**src/rtl/bus_arb_pkg.sv**
```systemverilog
// rtl/bus_arb_pkg.sv - shared constants and helpers for the system bus round-robin arbiter
package bus_arb_pkg;

  localparam logic [1:0] ARB_IDLE = 2'd0;
  localparam logic [1:0] ARB_OWN  = 2'd1;
  localparam logic [1:0] ARB_TURN = 2'd2;

  localparam int REQ_ICACHE = 0;
  localparam int REQ_DCACHE = 1;
  localparam int REQ_DMA    = 2;
  localparam int REQ_SYSC   = 3;

  localparam int ARB_NREQ    = 4;
  localparam int ARB_IDW     = 2;
  localparam int ARB_TIMEOUT = 255;
  localparam int ARB_TOW     = 8;

  function automatic int unsigned wrap_inc(input int unsigned idx, input int unsigned n);
    return (idx + 1 >= n) ? 0 : idx + 1;
  endfunction

endpackage

```
**src/rtl/bus_arbiter_rr_pick.sv**
```systemverilog
// rtl/bus_arbiter_rr_pick.sv - combinational round-robin pick: rotate by ptr, priority-encode, rotate back
module rr_pick
  import bus_arb_pkg::*;
#(
  parameter int NREQ = ARB_NREQ,
  parameter int IDW  = ARB_IDW
) (
  input  logic [NREQ-1:0] req,
  input  logic [IDW-1:0]  ptr,
  output logic            any,
  output logic [IDW-1:0]  winner,
  output logic [NREQ-1:0] onehot
);

  logic [NREQ-1:0] rot;
  logic [IDW-1:0]  idx;

  always_comb begin
    rot = '0;
    for (int i = 0; i < NREQ; i++) begin
      rot[i] = req[(i + int'(ptr)) % NREQ];
    end

    // Lowest set bit of the rotated vector is the first requester at or after ptr.
    idx = '0;
    for (int i = NREQ - 1; i >= 0; i--) begin
      if (rot[i]) idx = IDW'(i);
    end

    any    = |rot;
    winner = IDW'((int'(idx) + int'(ptr)) % NREQ);
    onehot = '0;
    if (any) onehot[winner] = 1'b1;
  end

endmodule

```
**src/rtl/bus_arbiter_rr.sv**
```systemverilog
// rtl/bus_arbiter_rr.sv - round-robin system bus arbiter with turnaround cycle and ownership watchdog
module bus_arbiter_rr
  import bus_arb_pkg::*;
#(
  parameter int NREQ    = ARB_NREQ,
  parameter int IDW     = ARB_IDW,
  parameter int TIMEOUT = ARB_TIMEOUT,
  parameter int TOW     = ARB_TOW
) (
  input  logic            clk,
  input  logic            reset,
  input  logic [NREQ-1:0] req,
  input  logic [NREQ-1:0] done,
  output logic [NREQ-1:0] grant,
  output logic            grant_valid,
  output logic [IDW-1:0]  owner_id,
  output logic            bus_busy,
  output logic            timeout_err,
  output logic [IDW-1:0]  timeout_id
);

  logic [1:0]      state;
  logic [IDW-1:0]  ptr;
  logic [TOW-1:0]  count;

  logic            pick_any;
  logic [IDW-1:0]  pick_winner;
  logic [NREQ-1:0] pick_onehot;

  logic            owner_release;
  logic            timeout_hit;

  rr_pick #(
    .NREQ (NREQ),
    .IDW  (IDW)
  ) u_pick (
    .req    (req),
    .ptr    (ptr),
    .any    (pick_any),
    .winner (pick_winner),
    .onehot (pick_onehot)
  );

  // Only the current owner's lines matter; non-owner done/req are ignored.
  assign owner_release = done[owner_id] | ~req[owner_id];
  assign timeout_hit   = (count == TOW'(TIMEOUT));

  always_ff @(posedge clk or negedge reset) begin
    if (!reset) begin
      state       <= ARB_IDLE;
      ptr         <= '0;
      count       <= '0;
      grant       <= '0;
      grant_valid <= 1'b0;
      owner_id    <= '0;
      bus_busy    <= 1'b0;
      timeout_err <= 1'b0;
      timeout_id  <= '0;
    end else begin
      timeout_err <= 1'b0;
      case (state)
        ARB_IDLE: begin
          if (pick_any) begin
            grant       <= pick_onehot;
            grant_valid <= 1'b1;
            owner_id    <= pick_winner;
            ptr         <= IDW'(wrap_inc(32'(pick_winner), NREQ));
            count       <= '0;
            bus_busy    <= 1'b1;
            state       <= ARB_OWN;
          end
        end
        ARB_OWN: begin
          // A release wins over a coincident watchdog expiry.
          if (owner_release) begin
            grant       <= '0;
            grant_valid <= 1'b0;
            state       <= ARB_TURN;
          end else if (timeout_hit) begin
            grant       <= '0;
            grant_valid <= 1'b0;
            timeout_err <= 1'b1;
            timeout_id  <= owner_id;
            state       <= ARB_TURN;
          end else begin
            count <= count + 1'b1;
          end
        end
        ARB_TURN: begin
          bus_busy <= 1'b0;
          state    <= ARB_IDLE;
        end
        default: begin
          grant       <= '0;
          grant_valid <= 1'b0;
          bus_busy    <= 1'b0;
          state       <= ARB_IDLE;
        end
      endcase
    end
  end

endmodule

```
**config.mk**
```make
export PLATFORM = ihp-sg13g2
export DESIGN_NAME = bus_arbiter_rr
export DESIGN_NICKNAME = d
export VERILOG_FILES = /design/src/rtl/bus_arb_pkg.sv /design/src/rtl/bus_arbiter_rr_pick.sv /design/src/rtl/bus_arbiter_rr.sv
export SDC_FILE = /design/constraint.sdc
export NUM_CORES = 1
export LEC_CHECK = 0
export ABC_AREA = 0
export BUFFER_PORTS_ARGS = -buffer_cell sg13g2_buf_2
export CORE_MARGIN = 17
export CORE_UTILIZATION = 45
export DETAILED_ROUTE_END_ITERATION = 12
export PLACE_DENSITY = 0.66
export SYNTH_ARGS = -nofsm -noshare
export SYNTH_HDL_FRONTEND = slang
export SYNTH_HIERARCHICAL = 1
export SYNTH_SLANG_ARGS = --single-unit
```
**constraint.sdc**
```tcl
create_clock -name clk -period 1.6 [get_ports clk]
set_clock_uncertainty 0.1 [all_clocks]
set_input_delay 0.08 -clock clk [delete_from_list [all_inputs] [get_ports clk]]
set_output_delay 0.08 -clock clk [all_outputs]
set_load 0.02 [all_outputs]
```
### After elaboration in Yosys (flattened, before gate mapping)

Cells that the tools add are included.

| operators by class | value |
|---|---|
| $add $sub $neg | 6 |
| $mul | 0 |
| divide/modulo/power cells | 0 |
| $lt $le $gt $ge | 8 |
| equality and inequality tests | 7 |
| shift operators | 0 |
| mux-type cells | 42 |
| bitwise gates (word level) | 8 |
| reduce and logical (&&, ||, !) cells | 13 |

Operators with widths:

| kind | number |
|---|---|
| two-way mux 8 bit | 3 |
| two-way mux 1 bit | 16 |
| two-way mux 2 bit | 8 |
| one-hot mux 8 bit (2 select lines) | 1 |
| binary-select mux 1 bit (select 2 bit) | 6 |
| < comparator 3 x 4 -> 1 bit, second input constant | 3 |
| two-way mux 4 bit | 3 |
| one-hot mux 4 bit (3 select lines) | 1 |
| < comparator 2 x 3 -> 1 bit, second input constant | 3 |
| adder 8 x 1 -> 8 bit, second input constant | 1 |
| equality test 8 bit, second input constant | 1 |
| != test 2 bit, second input constant | 3 |
| AND reduction 2 bit | 3 |
| AND reduction 3 bit | 2 |
| OR reduction 2 bit | 3 |
| adder 2 bit, first input constant | 2 |
| inverter 1 bit | 4 |
| one-hot mux 2 bit (2 select lines) | 1 |
| AND reduction 4 bit | 1 |
| OR reduction 4 bit | 1 |
| adder 2 x 1 -> 3 bit, second input constant | 1 |
| AND 1 bit, first input constant | 3 |
| >= comparator 3 bit, second input constant | 1 |
| != test 3 bit, second input constant | 1 |
| 12 further kinds | 12 |

| storage, ports and cells | value |
|---|---|
| bits in registers | 23 |
| bits in latches | 0 |
| RAM bits | 0 |
| bits in read-only memories | 0 |
| input bits | 10 |
| output and inout port bits | 11 |
| logic and storage cells | 93 |
| memories kept | 0 |

### Depth between registers and ports, before layout

Gate-level depths: netlist (run 1).

| depth | value |
|---|---|
| word-level depth | 17 |
| gate-level depth with buffers | 7 |
| mapped depth without buffers | 7 |

### Modules after synthesis

The synthesis (run 1) kept the hierarchy.

By module, submodules not included:

| module | instances | cells an instance | area each (µm²) |
|---|---|---|---|
| bus_arbiter_rr | 1 | 113 | 2061.1 |
| rr_pick | 1 | 36 | 348.3 |

### Worst setup path after synthesis (run 1)

Ideal clock, no wire load.

| timing path | value |
|---|---|
| path kind | reg-to-reg |
| start point | register owner_id[0] |
| end point | register count[1] |
| data arrival time | 0.942 ns |
| data required time | 1.381 ns |
| path slack | 0.439 ns |
| cell stages (with the launch flop) | 5 |
| path buffers | 0 |
| cell sequence | dfrbpq_1 > mux4_1 > a22oi_1 > o21ai_1 > a21o_1 |

| on the way | value |
|---|---|
| cells in the longest elaborated chain, start to end | 6 |

RTL lines:

| element | line | source |
|---|---|---|
| start: declaration | bus_arbiter_rr.sv:16 | `output logic [IDW-1:0] owner_id,` |
| start signal: assignment | bus_arbiter_rr.sv:66 | `owner_id <= pick_winner;` |
| binary-select mux 1 bit (select 2 bit) | bus_arbiter_rr.sv:45 | `assign owner_release = done[owner_id] \| ~req[owner_id];` |
| two-way mux 1 bit (not written as such) | bus_arbiter_rr.sv:45 |  |
| inverter 1 bit | bus_arbiter_rr.sv:45 |  |
| bitwise OR 1 bit * | bus_arbiter_rr.sv:45 |  |
| != test 2 bit (no source line) * | - |  |
| AND reduction 4 bit (no source line) * | - |  |
| end signal: assignment | bus_arbiter_rr.sv:86 | `count <= count + 1'b1;` |
| end: declaration | bus_arbiter_rr.sv:24 | `logic [TOW-1:0] count;` |

Every way passes the cells marked *; elsewhere a longest branch is shown, timed or not. The select of a mux whose other input is x is not followed.
A chain may end at the register's enable or synchronous reset.

### Final worst setup path (run 1)

| timing path | value |
|---|---|
| start point | register count[2] |
| end point | register count[1] |

| on the way | value |
|---|---|
| cells in the longest elaborated chain, start to end | 3 |

RTL lines:

| element | line | source |
|---|---|---|
| equality test 8 bit | bus_arbiter_rr.sv:46 | `assign timeout_hit = (count == TOW'(TIMEOUT));` |
| != test 2 bit (no source line) | - |  |
| AND reduction 4 bit (no source line) | - |  |

No other way between the ends.

==> results of run 1 <==
-- layout by cell type (no fill, tap or decap), drive strengths merged --
| cell | n |
|---|---|
| or4 | 1 |
| mux2 | 4 |
| dfrbpq | 23 |
| a22oi | 3 |
| a21oi | 15 |
| inv | 11 |
| a21o | 6 |
| nor2b | 8 |
| nand4 | 3 |
| and3 | 1 |
| and4 | 3 |
| mux4 | 2 |
| nor3 | 1 |
| xnor2 | 1 |
| nor4 | 1 |
| buf | 35 |
| and2 | 7 |
| nand3 | 1 |
| a221oi | 1 |
| nand2b | 7 |
| nand2 | 13 |
| nor2 | 13 |
| o21ai | 23 |
-- per-stage QoR --
step | instances | worst slack [ps] | cell area (µm²) | hold slack [ps] | power, mW
after floorplan | 149 | 439 | 2410 | 77.0 | 1.60
after global placement | 177 | 361 | 2620 | 181 | 1.78
after detailed placement | 177 | 293 | 2620 | 186 | 1.80
after CTS | 183 | 262 | 2690 | 21.1 | 2.04
after global routing | 183 | 129 | 2690 | 20.8 | 2.15
final | 183 | 244 | 2690 | 24.1 | 2.02
-- sequential cells by signal, summed over array words and instances (netlist names) --
| name | cells |
|---|---|
| count | 8 |
| grant | 4 |
| owner_id | 2 |
| ptr | 2 |
| state | 2 |
| timeout_id | 2 |
| bus_busy | 1 |
| grant_valid | 1 |
| timeout_err | 1 |
-- cells in the mapped netlist --
library cell  number
nor3_1             1
nand2b_1           6
nand2_1           12
mux2_1             4
nor4_1             1
nand2b_2           1
xnor2_1            1
a21oi_1           15
nand3_1            1
mux4_1             2
a21o_1             6
and2_1             7
a22oi_1            3
inv_1              7
dfrbpq_1          23
buf_8              2
and4_1             3
a221oi_1           1
nand4_1            3
inv_2              1
nor2b_1            7
nor2_1            12
nand2_2            1
or4_1              1
nor2_2             1
o21ai_1           23
and3_1             1
inv_4              2
nor2b_2            1
-- area by class of cell --
type | count | area [µm²]
Multi-Input combinational cell | 114 | 1170
Clock buffer | 5 | 72.6
Fill cell | 274 | 2240
Timing Repair Buffer | 30 | 254
Sequential cell | 23 | 1130
Clock inverter | 1 | 5.44
Inverter | 10 | 67.1
-- worst paths after layout --
check / from / end / slack, ps / cells past startpoint
min in group clk: req[1] / grant[1]$_DFFE_PN0P_ / 160 / 6
max in group asynchronous: reset / count[6]$_DFFE_PN0P_ / 1080 / 2
worst min-delay path: reset / count[2]$_DFFE_PN0P_ / 20 / 1
worst max register to register: count[2]$_DFFE_PN0P_ / count[1]$_DFFE_PN0P_ / 240 / 5
worst min register to register: bus_busy$_DFFE_PN0P_ / bus_busy$_DFFE_PN0P_ / 200 / 2
worst max-delay path: count[2]$_DFFE_PN0P_ / count[1]$_DFFE_PN0P_ / 240 / 5
-- routing by layer --
metal   track usage  vias to the layer above  routed length (µm)
Metal1            -                      612                   -
Metal3       0.0857                       27                1800
Metal2        0.150                      506                2290
Metal5            0                        -                   0
Metal4            0                        0                 153
-- where the power goes --
| part | total [mW] | internal [mW] | switching, mW |
|---|---|---|---|
| clock | 0.236 | 0.117 | 0.119 |
| combinational | 0.660 | 0.286 | 0.373 |
| sequential | 1.13 | 1.01 | 0.119 |
-- kinds of logic after synthesis --
logic type,Yosys count
AND/OR/NAND/NOR,59
multiplexers,6
XOR/XNOR,1
flip-flops,23
AO/OA/AOI/OAI,48
buffers and inverters,12
==> flow_summary.ini, run 1 <==
[timing]
worst_slew_pin_slew_ps = 258
grt_setup_unrepaired = no
worst_slew_margin_rel = 0.897
drv_slew = 0
fin_setup_tns_ps = 0
max_freq_mhz = 737
hold_viol = 0
setup_viol = 0
min_period_ps = 1360
fanout_violations = 0
min_period_over_period = 0.848

[worst_setup_path]
critPathKind = reg -> reg
crit_family = compound AO/OA/AOI/OAI gates
critPathMostFrequentCell = o21ai_1
slowest_stage = o21ai_1
arrival_ps = 1330
path_cells = nand4_1 -> o21ai_1 -> a22oi_1 -> o21ai_1 -> a21o_1
critical_path_required_ps = 1580
slowest_delay_ps = 250
start_kind = flip-flop
crit_buf_inv = 0
end_kind = flip-flop
cp_max_fo = 6

[cells_and_area]
post-route-util = 0.546
area_delta_synth_final_pct = 11.8
drive_gt1_frac = 0.175
nets = 194
antennaDiodeCount = 0

[synthesis]
synth_top_area_frac = 0.468
synthesis.area_um2 = 2410
synth_compound_area_frac = 0.194
syn-num-nets = 159
synth_seq_cells = 23
seq_area_frac_synth = 0.468
synth_warnings = 4
yosysUniqueCellTypes = 29
synth_area_leaders = dfrbpq_1 47%, o21ai_1 8.7%, a21oi_1 5.6%
synth_comb_area_leader = simple AND/OR/NAND/NOR gates
synth_xor_area_frac = 0.00602
synth-simple-area-share = 0.223
muxShareOfSynthArea = 0.0617
yosysTopAreaCell = dfrbpq_1
syn_inst = 149
syn_avg_cell_area_um2 = 16.2

[route]
routed_wl_mm = 4.24
drt_iter0_markers = 71
vias_per_cell = 6.26
num_vias = 1145
wl_per_cell_um = 23.2
final_antenna_net_count = 0
first_pass_iters = 4
drc = 0

[min_path]
min_path_type = in -> async

[cts]
clk_pin_slew_ps = 40
numCtsBuffers = 5
clock-sinks = 23
cts_resized = 0
ctsHoldBuffers = 0
root_buffer = buf_4
cts_max_path_buffers = 2
insertion_delay_ps = 190
h-tree-depth = 2
tritoncts = done
cts_setup_buffers = 0

[power_and_ir_drop]
p_per_area_nw_per_um2 = 751
p_leak_nw = 154
ir_worst_vdd_mv = 5.06

[floorplanning]
die_w_um = 107
initial_core_util = 0.489
die_y_um = 107
core-area_um2 = 4930
tap_cells = 0
fp.dieArea_um2 = 11500
num_rows = 18
ios = 21

[global_route]
overflow = 0
grt_pass1_vias = 1216
antenna_found_initial = 0
grt_pass1_wl_mm = 7.32
grt_usage = 0.0571
grt_max_degree = 9

[place]
dpl.hpwl_mm = 3.33
portBuffers = 20
gp_congestion = 0.482

[run_status]
outcome = finished, final reports clean

[run]
maxCapViolations = 0
Note: power is estimated with default switching activity, not from simulation.
==> run 2, diff against run 1 <==
--- a/config.mk
+++ b/config.mk
@@ -10,7 +10,7 @@
 export CORE_MARGIN = 17
 export CORE_UTILIZATION = 45
 export DETAILED_ROUTE_END_ITERATION = 12
-export PLACE_DENSITY = 0.66
+export PLACE_DENSITY = 0.69
 export SYNTH_ARGS = -nofsm -noshare
 export SYNTH_HDL_FRONTEND = slang
 export SYNTH_HIERARCHICAL = 1
==> constraint.sdc (replaced) <==
create_clock -name clk -period 1.09 [get_ports clk]
set_clock_uncertainty 0.1 [all_clocks]
set_input_delay 0.0545 -clock clk [delete_from_list [all_inputs] [get_ports clk]]
set_output_delay 0.0545 -clock clk [all_outputs]
set_load 0.02 [all_outputs]
==> run 2 against run 1 <==
Compared with the run above: largest power group unchanged; non-clock buffer count rose by 39; sequential power rose by 45%; largest cell class unchanged; the flow now finishes with violations (negative setup slack); final cell count rose by 22%; global-route usage rose by 0.50 points; critical path depth rose by 2; power rose by 65%; design area rose by 15%; sequential cell count did not move; via count rose by 18%; sequential share of layout area fell by 4.9 points.
==> flow_summary.ini, run 2 (synthesis gave the netlist of run 1 again) <==
[cells_and_area]
final_common_cell = buf_1
area_delta_synth_final_pct = 28.2
layout_common_cells = 40 x buf_1, 30 x buf_2, 23 x o21ai_1
largest_register = count
nets = 233
largest_reg_flops = 8
fill_cells = 260
drive_gt1_frac = 0.281
top_regs = count (8), grant (4)
antennaDiodeCount = 0

[run_status]
outcome = finished, violations left
violations = negative setup slack

[timing]
fin_ws_ps = -41.4
min_period_ps = 1130
worst_slew_pin_slew_ps = 228
setup_viol = 11
min_period_over_period = 1.04
grt_setup_unrepaired = yes
hold_slack_ps = 3.17
worst_slew_margin_rel = 0.909
hold_viol = 0
max_freq_mhz = 884
drv_slew = 0
fanout_violations = 0

[cts]
numCtsBuffers = 5
tritoncts = done
clock-sinks = 23
cts_max_path_buffers = 2
ctsHoldBuffers = 0
clk_pin_slew_ps = 50
root_buffer = buf_4
h-tree-depth = 2
insertion_delay_ps = 190

[place]
portBuffers = 20
dpl_worst_slack_ps = -36.5
gp_congestion = 0.511
dpl.hpwl_mm = 3.76

[worst_setup_path]
slowest_delay_ps = 200
path_cells = nand4_1 -> o21ai_1 -> buf_2 -> nor2_2 -> buf_2 -> o21ai_1 -> o21ai_1
crit_buf_inv = 2
path_depth = 7
crit_family = compound AO/OA/AOI/OAI gates
start_kind = flip-flop
critPathMostFrequentCell = o21ai_1
slowest_stage = dfrbpq_2
cp_max_fo = 3
critical_path_required_ps = 1060
arrival_ps = 1100
critPathKind = reg -> reg
end_kind = flip-flop
reg2reg_depth = 7

[route]
wl_metal2_mm = 2.71
wl_metal4_um = 351
final_antenna_net_count = 0
first_pass_iters = 4
vias_per_cell = 6.05
num_vias = 1356
dr_wl_metal3_mm = 1.98
drc = 0
routed_wl_mm = 5.05
wl_per_cell_um = 22.5
drt_iter0_markers = 99

[global_route]
grt_max_degree = 9
antenna_found_initial = 0
overflow = 0
grt_usage = 0.0621
grt_pass1_vias = 1288
grt_pass1_wl_mm = 7.91

[power_and_ir_drop]
ir_worst_vdd_mv = 10.6
pwr-share-clk = 0.114
p_leak_nw = 132
p_per_area_nw_per_um2 = 1080
swShare = 0.311
seqPwrFrac = 0.494
total_power_mw = 3.33
switchingPower_mw = 1.03
intPower_mw = 2.29
comb_power_share = 0.392

[run]
maxCapViolations = 0

[floorplanning]
fp.dieArea_um2 = 11500
core-area_um2 = 4930
ios = 21
die_w_um = 107
die_y_um = 107
tap_cells = 0
initial_core_util = 0.489
num_rows = 18

[min_path]
min_path_type = in -> async
==> run 2: final timing paths <==
check | slack, ps | startpoint | endpoint
worst max-delay path | -40 | count[2]$_DFFE_PN0P_ | count[2]$_DFFE_PN0P_
max in group asynchronous | 580 | reset | count[5]$_DFFE_PN0P_
worst min register to register | 210 | grant[1]$_DFFE_PN0P_ | grant[1]$_DFFE_PN0P_
worst max register to register | -40 | count[2]$_DFFE_PN0P_ | count[2]$_DFFE_PN0P_
min in group clk | 200 | req[3] | grant[3]$_DFFE_PN0P_
worst min-delay path | 3 | reset | ptr[1]$_DFFE_PN0P_
==> run 2: layer usage <==
metal / part of all wire / track usage
Metal5: 0 / 0
Metal3: 0.39 / 0.0893
Metal2: 0.54 / 0.167
Metal4: 0.070 / 0.00170
==> run 2: cell type report <==
type / count / area [µm²] / share of cell area
multi-input combinational: 114 / 1220 / 0.394
clock inverter: 1 / 5.44 / 0.00176
inverter: 10 / 67.1 / 0.0217
sequential: 23 / 1140 / 0.369
clock buffer: 7 / 87.1 / 0.0282
timing repair buffer: 69 / 572 / 0.185
==> run 2: stage by stage <==
step	cell area, µm²	util	setup TNS [ps]	instances
after floorplan	2410	-	-13.5	149
after global placement	2830	0.574	-39.0	204
after detailed placement	2830	0.574	-121	204
after CTS	3020	0.613	-55.4	219
after global routing	3090	0.627	-1040	224
final	3090	0.627	-248	224
==> run 2: what timing repair did <==
action / 4_1_cts / 5_1_grt
setup buffers: 7 / 7
pin swaps: 8 / 14
setup endpoints to repair: 11 / 20
gates resized for setup: 15 / 10
==> run 2: power groups by stage <==
stage / registers, mW / clock network (mW) / logic [mW]
after floorplan: 1.71 / 0 / 0.650
after detailed placement: 1.65 / 0 / 1.16
final: 1.64 / 0.381 / 1.30
after global routing: 1.66 / 0.417 / 1.44
after CTS: 1.64 / 0.389 / 1.23
after global placement: 1.63 / 0 / 1.14
==> run 3, diff against run 2 <==
--- a/config.mk
+++ b/config.mk
@@ -10,6 +10,7 @@
 export CORE_MARGIN = 17
 export CORE_UTILIZATION = 45
 export DETAILED_ROUTE_END_ITERATION = 12
+export GPL_TIMING_DRIVEN = 0
 export PLACE_DENSITY = 0.69
 export SYNTH_ARGS = -nofsm -noshare
 export SYNTH_HDL_FRONTEND = slang
==> run 3 against run 2 <==
Compared with the run above: the run still ends with negative setup slack unresolved; critical path type unchanged; clock power shrank 1%; fmax shrank 2.6%; design area decreased by 0.65%; sequential share of layout area rose by 0.36 points; sequential cell count unchanged; non-clock buffer count fell by 14; global-route usage hardly changed; routed wire length is 3.6% lower.
==> flow_summary.ini, run 3 (synthesis gave the netlist of run 1 again) <==
[worst_setup_path]
crit_start = count[1]$_DFFE_PN0P_
critical_path_required_ps = 1050
slowest_delay_ps = 220
r2r-start = count[1]$_DFFE_PN0P_
critPathMostFrequentCell = o21ai_1
slowest_stage = o21ai_1
start_kind = flip-flop
end_kind = flip-flop
cp_max_fo = 4
critPathKind = reg -> reg
arrival_ps = 1120
path_cells = nand4_1 -> o21ai_1 -> a22oi_1 -> buf_2 -> o21ai_1

[route]
drc = 0
wl_metal4_um = 177
drt_iter0_markers = 62
routed_wl_mm = 4.87
final_antenna_net_count = 0
first_pass_iters = 4
num_vias = 1281
wl_metal2_mm = 2.76
vias_per_cell = 6.10
dr_wl_metal3_mm = 1.93
wl_per_cell_um = 23.2

[global_route]
overflow = 0
use_metal4 = 0.00256
use_metal3 = 0.0883
grt_pass1_vias = 1246
antenna_found_initial = 0
top_usage_layer = Metal2
grt_max_degree = 9
grt_usage = 0.0625
grt_pass1_wl_mm = 7.96
metal2_usage = 0.170

[run_status]
outcome = finished, violations left
violations = negative setup slack

[cts]
numCtsBuffers = 5
tritoncts = done
root_buffer = buf_4
h-tree-depth = 2
clock-sinks = 23
cts_max_path_buffers = 2
clk_pin_slew_ps = 40
insertion_delay_ps = 190

[power_and_ir_drop]
p_per_area_nw_per_um2 = 1090
p_leak_nw = 137
ir_worst_vdd_mv = 8.50
intPower_mw = 2.33
switchingPower_mw = 1.03
comb_power_share = 0.396
pwr-share-clk = 0.112
swShare = 0.305
seqPwrFrac = 0.491

[min_path]
holdCritStartpoint = req[1]
min_path_type = in -> reg

[timing]
min_period_ps = 1160
fanout_violations = 0
grt_setup_unrepaired = yes
fin_ws_ps = -71.3
hold_viol = 0
setup_viol = 8
fin_setup_tns_ps = -350
worst_slew_pin_slew_ps = 215
max_freq_mhz = 861
worst_slew_margin_rel = 0.914
min_period_over_period = 1.07
drv_slew = 0

[place]
dpl_cell_area_um2 = 2660
portBuffers = 20
gp_congestion = 0.492
dpl_worst_slack_ps = -420
dpl.hpwl_mm = 3.34

[floorplanning]
tap_cells = 0
die_w_um = 107
die_y_um = 107
fp.dieArea_um2 = 11500
num_rows = 18
core-area_um2 = 4930
ios = 21
initial_core_util = 0.489

[cells_and_area]
nets = 219
drive_gt1_frac = 0.305
largest_register = count
antennaDiodeCount = 0
final_cell_area_um2 = 3070
fill_cells = 250
top_regs = count (8), grant (4)
layout_common_cells = 25 x buf_1, 25 x buf_2, 23 x o21ai_1
post-route-util = 0.623
seqCellArea_um2 = 1140
area_delta_synth_final_pct = 27.4
multi_input_area_um2 = 1210
largest_reg_flops = 8

[run]
maxCapViolations = 0
-- run 3: path summary, 6_finish.rpt --
kind,depth (start not counted),endpoint,slack (ps)
min,6,grant[1]$_DFFE_PN0P_,140
max reg2reg,5,count[0]$_DFFE_PN0P_,-70
max,5,count[0]$_DFFE_PN0P_,-70
min reg2reg,1,count[5]$_DFFE_PN0P_,200
min in group asynchronous,2,state[0]$_DFFE_PN0P_,300
max in group asynchronous,4,owner_id[1]$_DFFE_PN0P_,140
-- run 3: worst max-delay path: cells and delay by family (launching register included) --
kind,cells,cell delay [ps]
buf+inv,1,120
flops,1,200
compound gates,3,450
simple gates,1,160
-- run 3: timing repair --
action	4_1_cts	5_1_grt
gates resized for setup	23	13
setup endpoints to repair	21	28
hold buffers	1	0
gates cloned	0	0
hold endpoints to repair	1	0
pin swaps	12	10
setup buffers	20	7
-- run 3: area by class of cell --
cell class              instances  area share
plain buffers                   1     0.00768
inverters                      10      0.0242
multi-input cells             114       0.393
repair buffers                 54       0.172
flip-flops and latches         23       0.373
clock buffers                   7      0.0284
clock inverters                 1     0.00177
-- run 3: power by group through the flow --
| stage | Clock (mW) | Combinational [mW] | Sequential (mW) |
|---|---|---|---|
| 6_report | 0.377 | 1.33 | 1.65 |
| 5_1_grt | 0.420 | 1.46 | 1.67 |
| 4_1_cts | 0.386 | 1.25 | 1.65 |
| 3_5_place_dp | 0 | 1.04 | 1.65 |
| 3_3_place_gp | 0 | 0.974 | 1.67 |
| 2_1_floorplan | 0 | 0.650 | 1.71 |
-- run 3: stage by stage --
stage                     instances  hold slack, ps  power, mW
final                           210             143       3.36
after floorplan                 149            51.5       2.36
after detailed placement        178             139       2.70
after global placement          169             186       2.64
after CTS                       206             138       3.28
after global routing            210             165       3.55
-- run 3: per-layer routing --
layer	vias up	part of all wire
Metal5	-	0
Metal1	668	-
Metal2	574	0.57
Metal3	39	0.40
Metal4	0	0.036
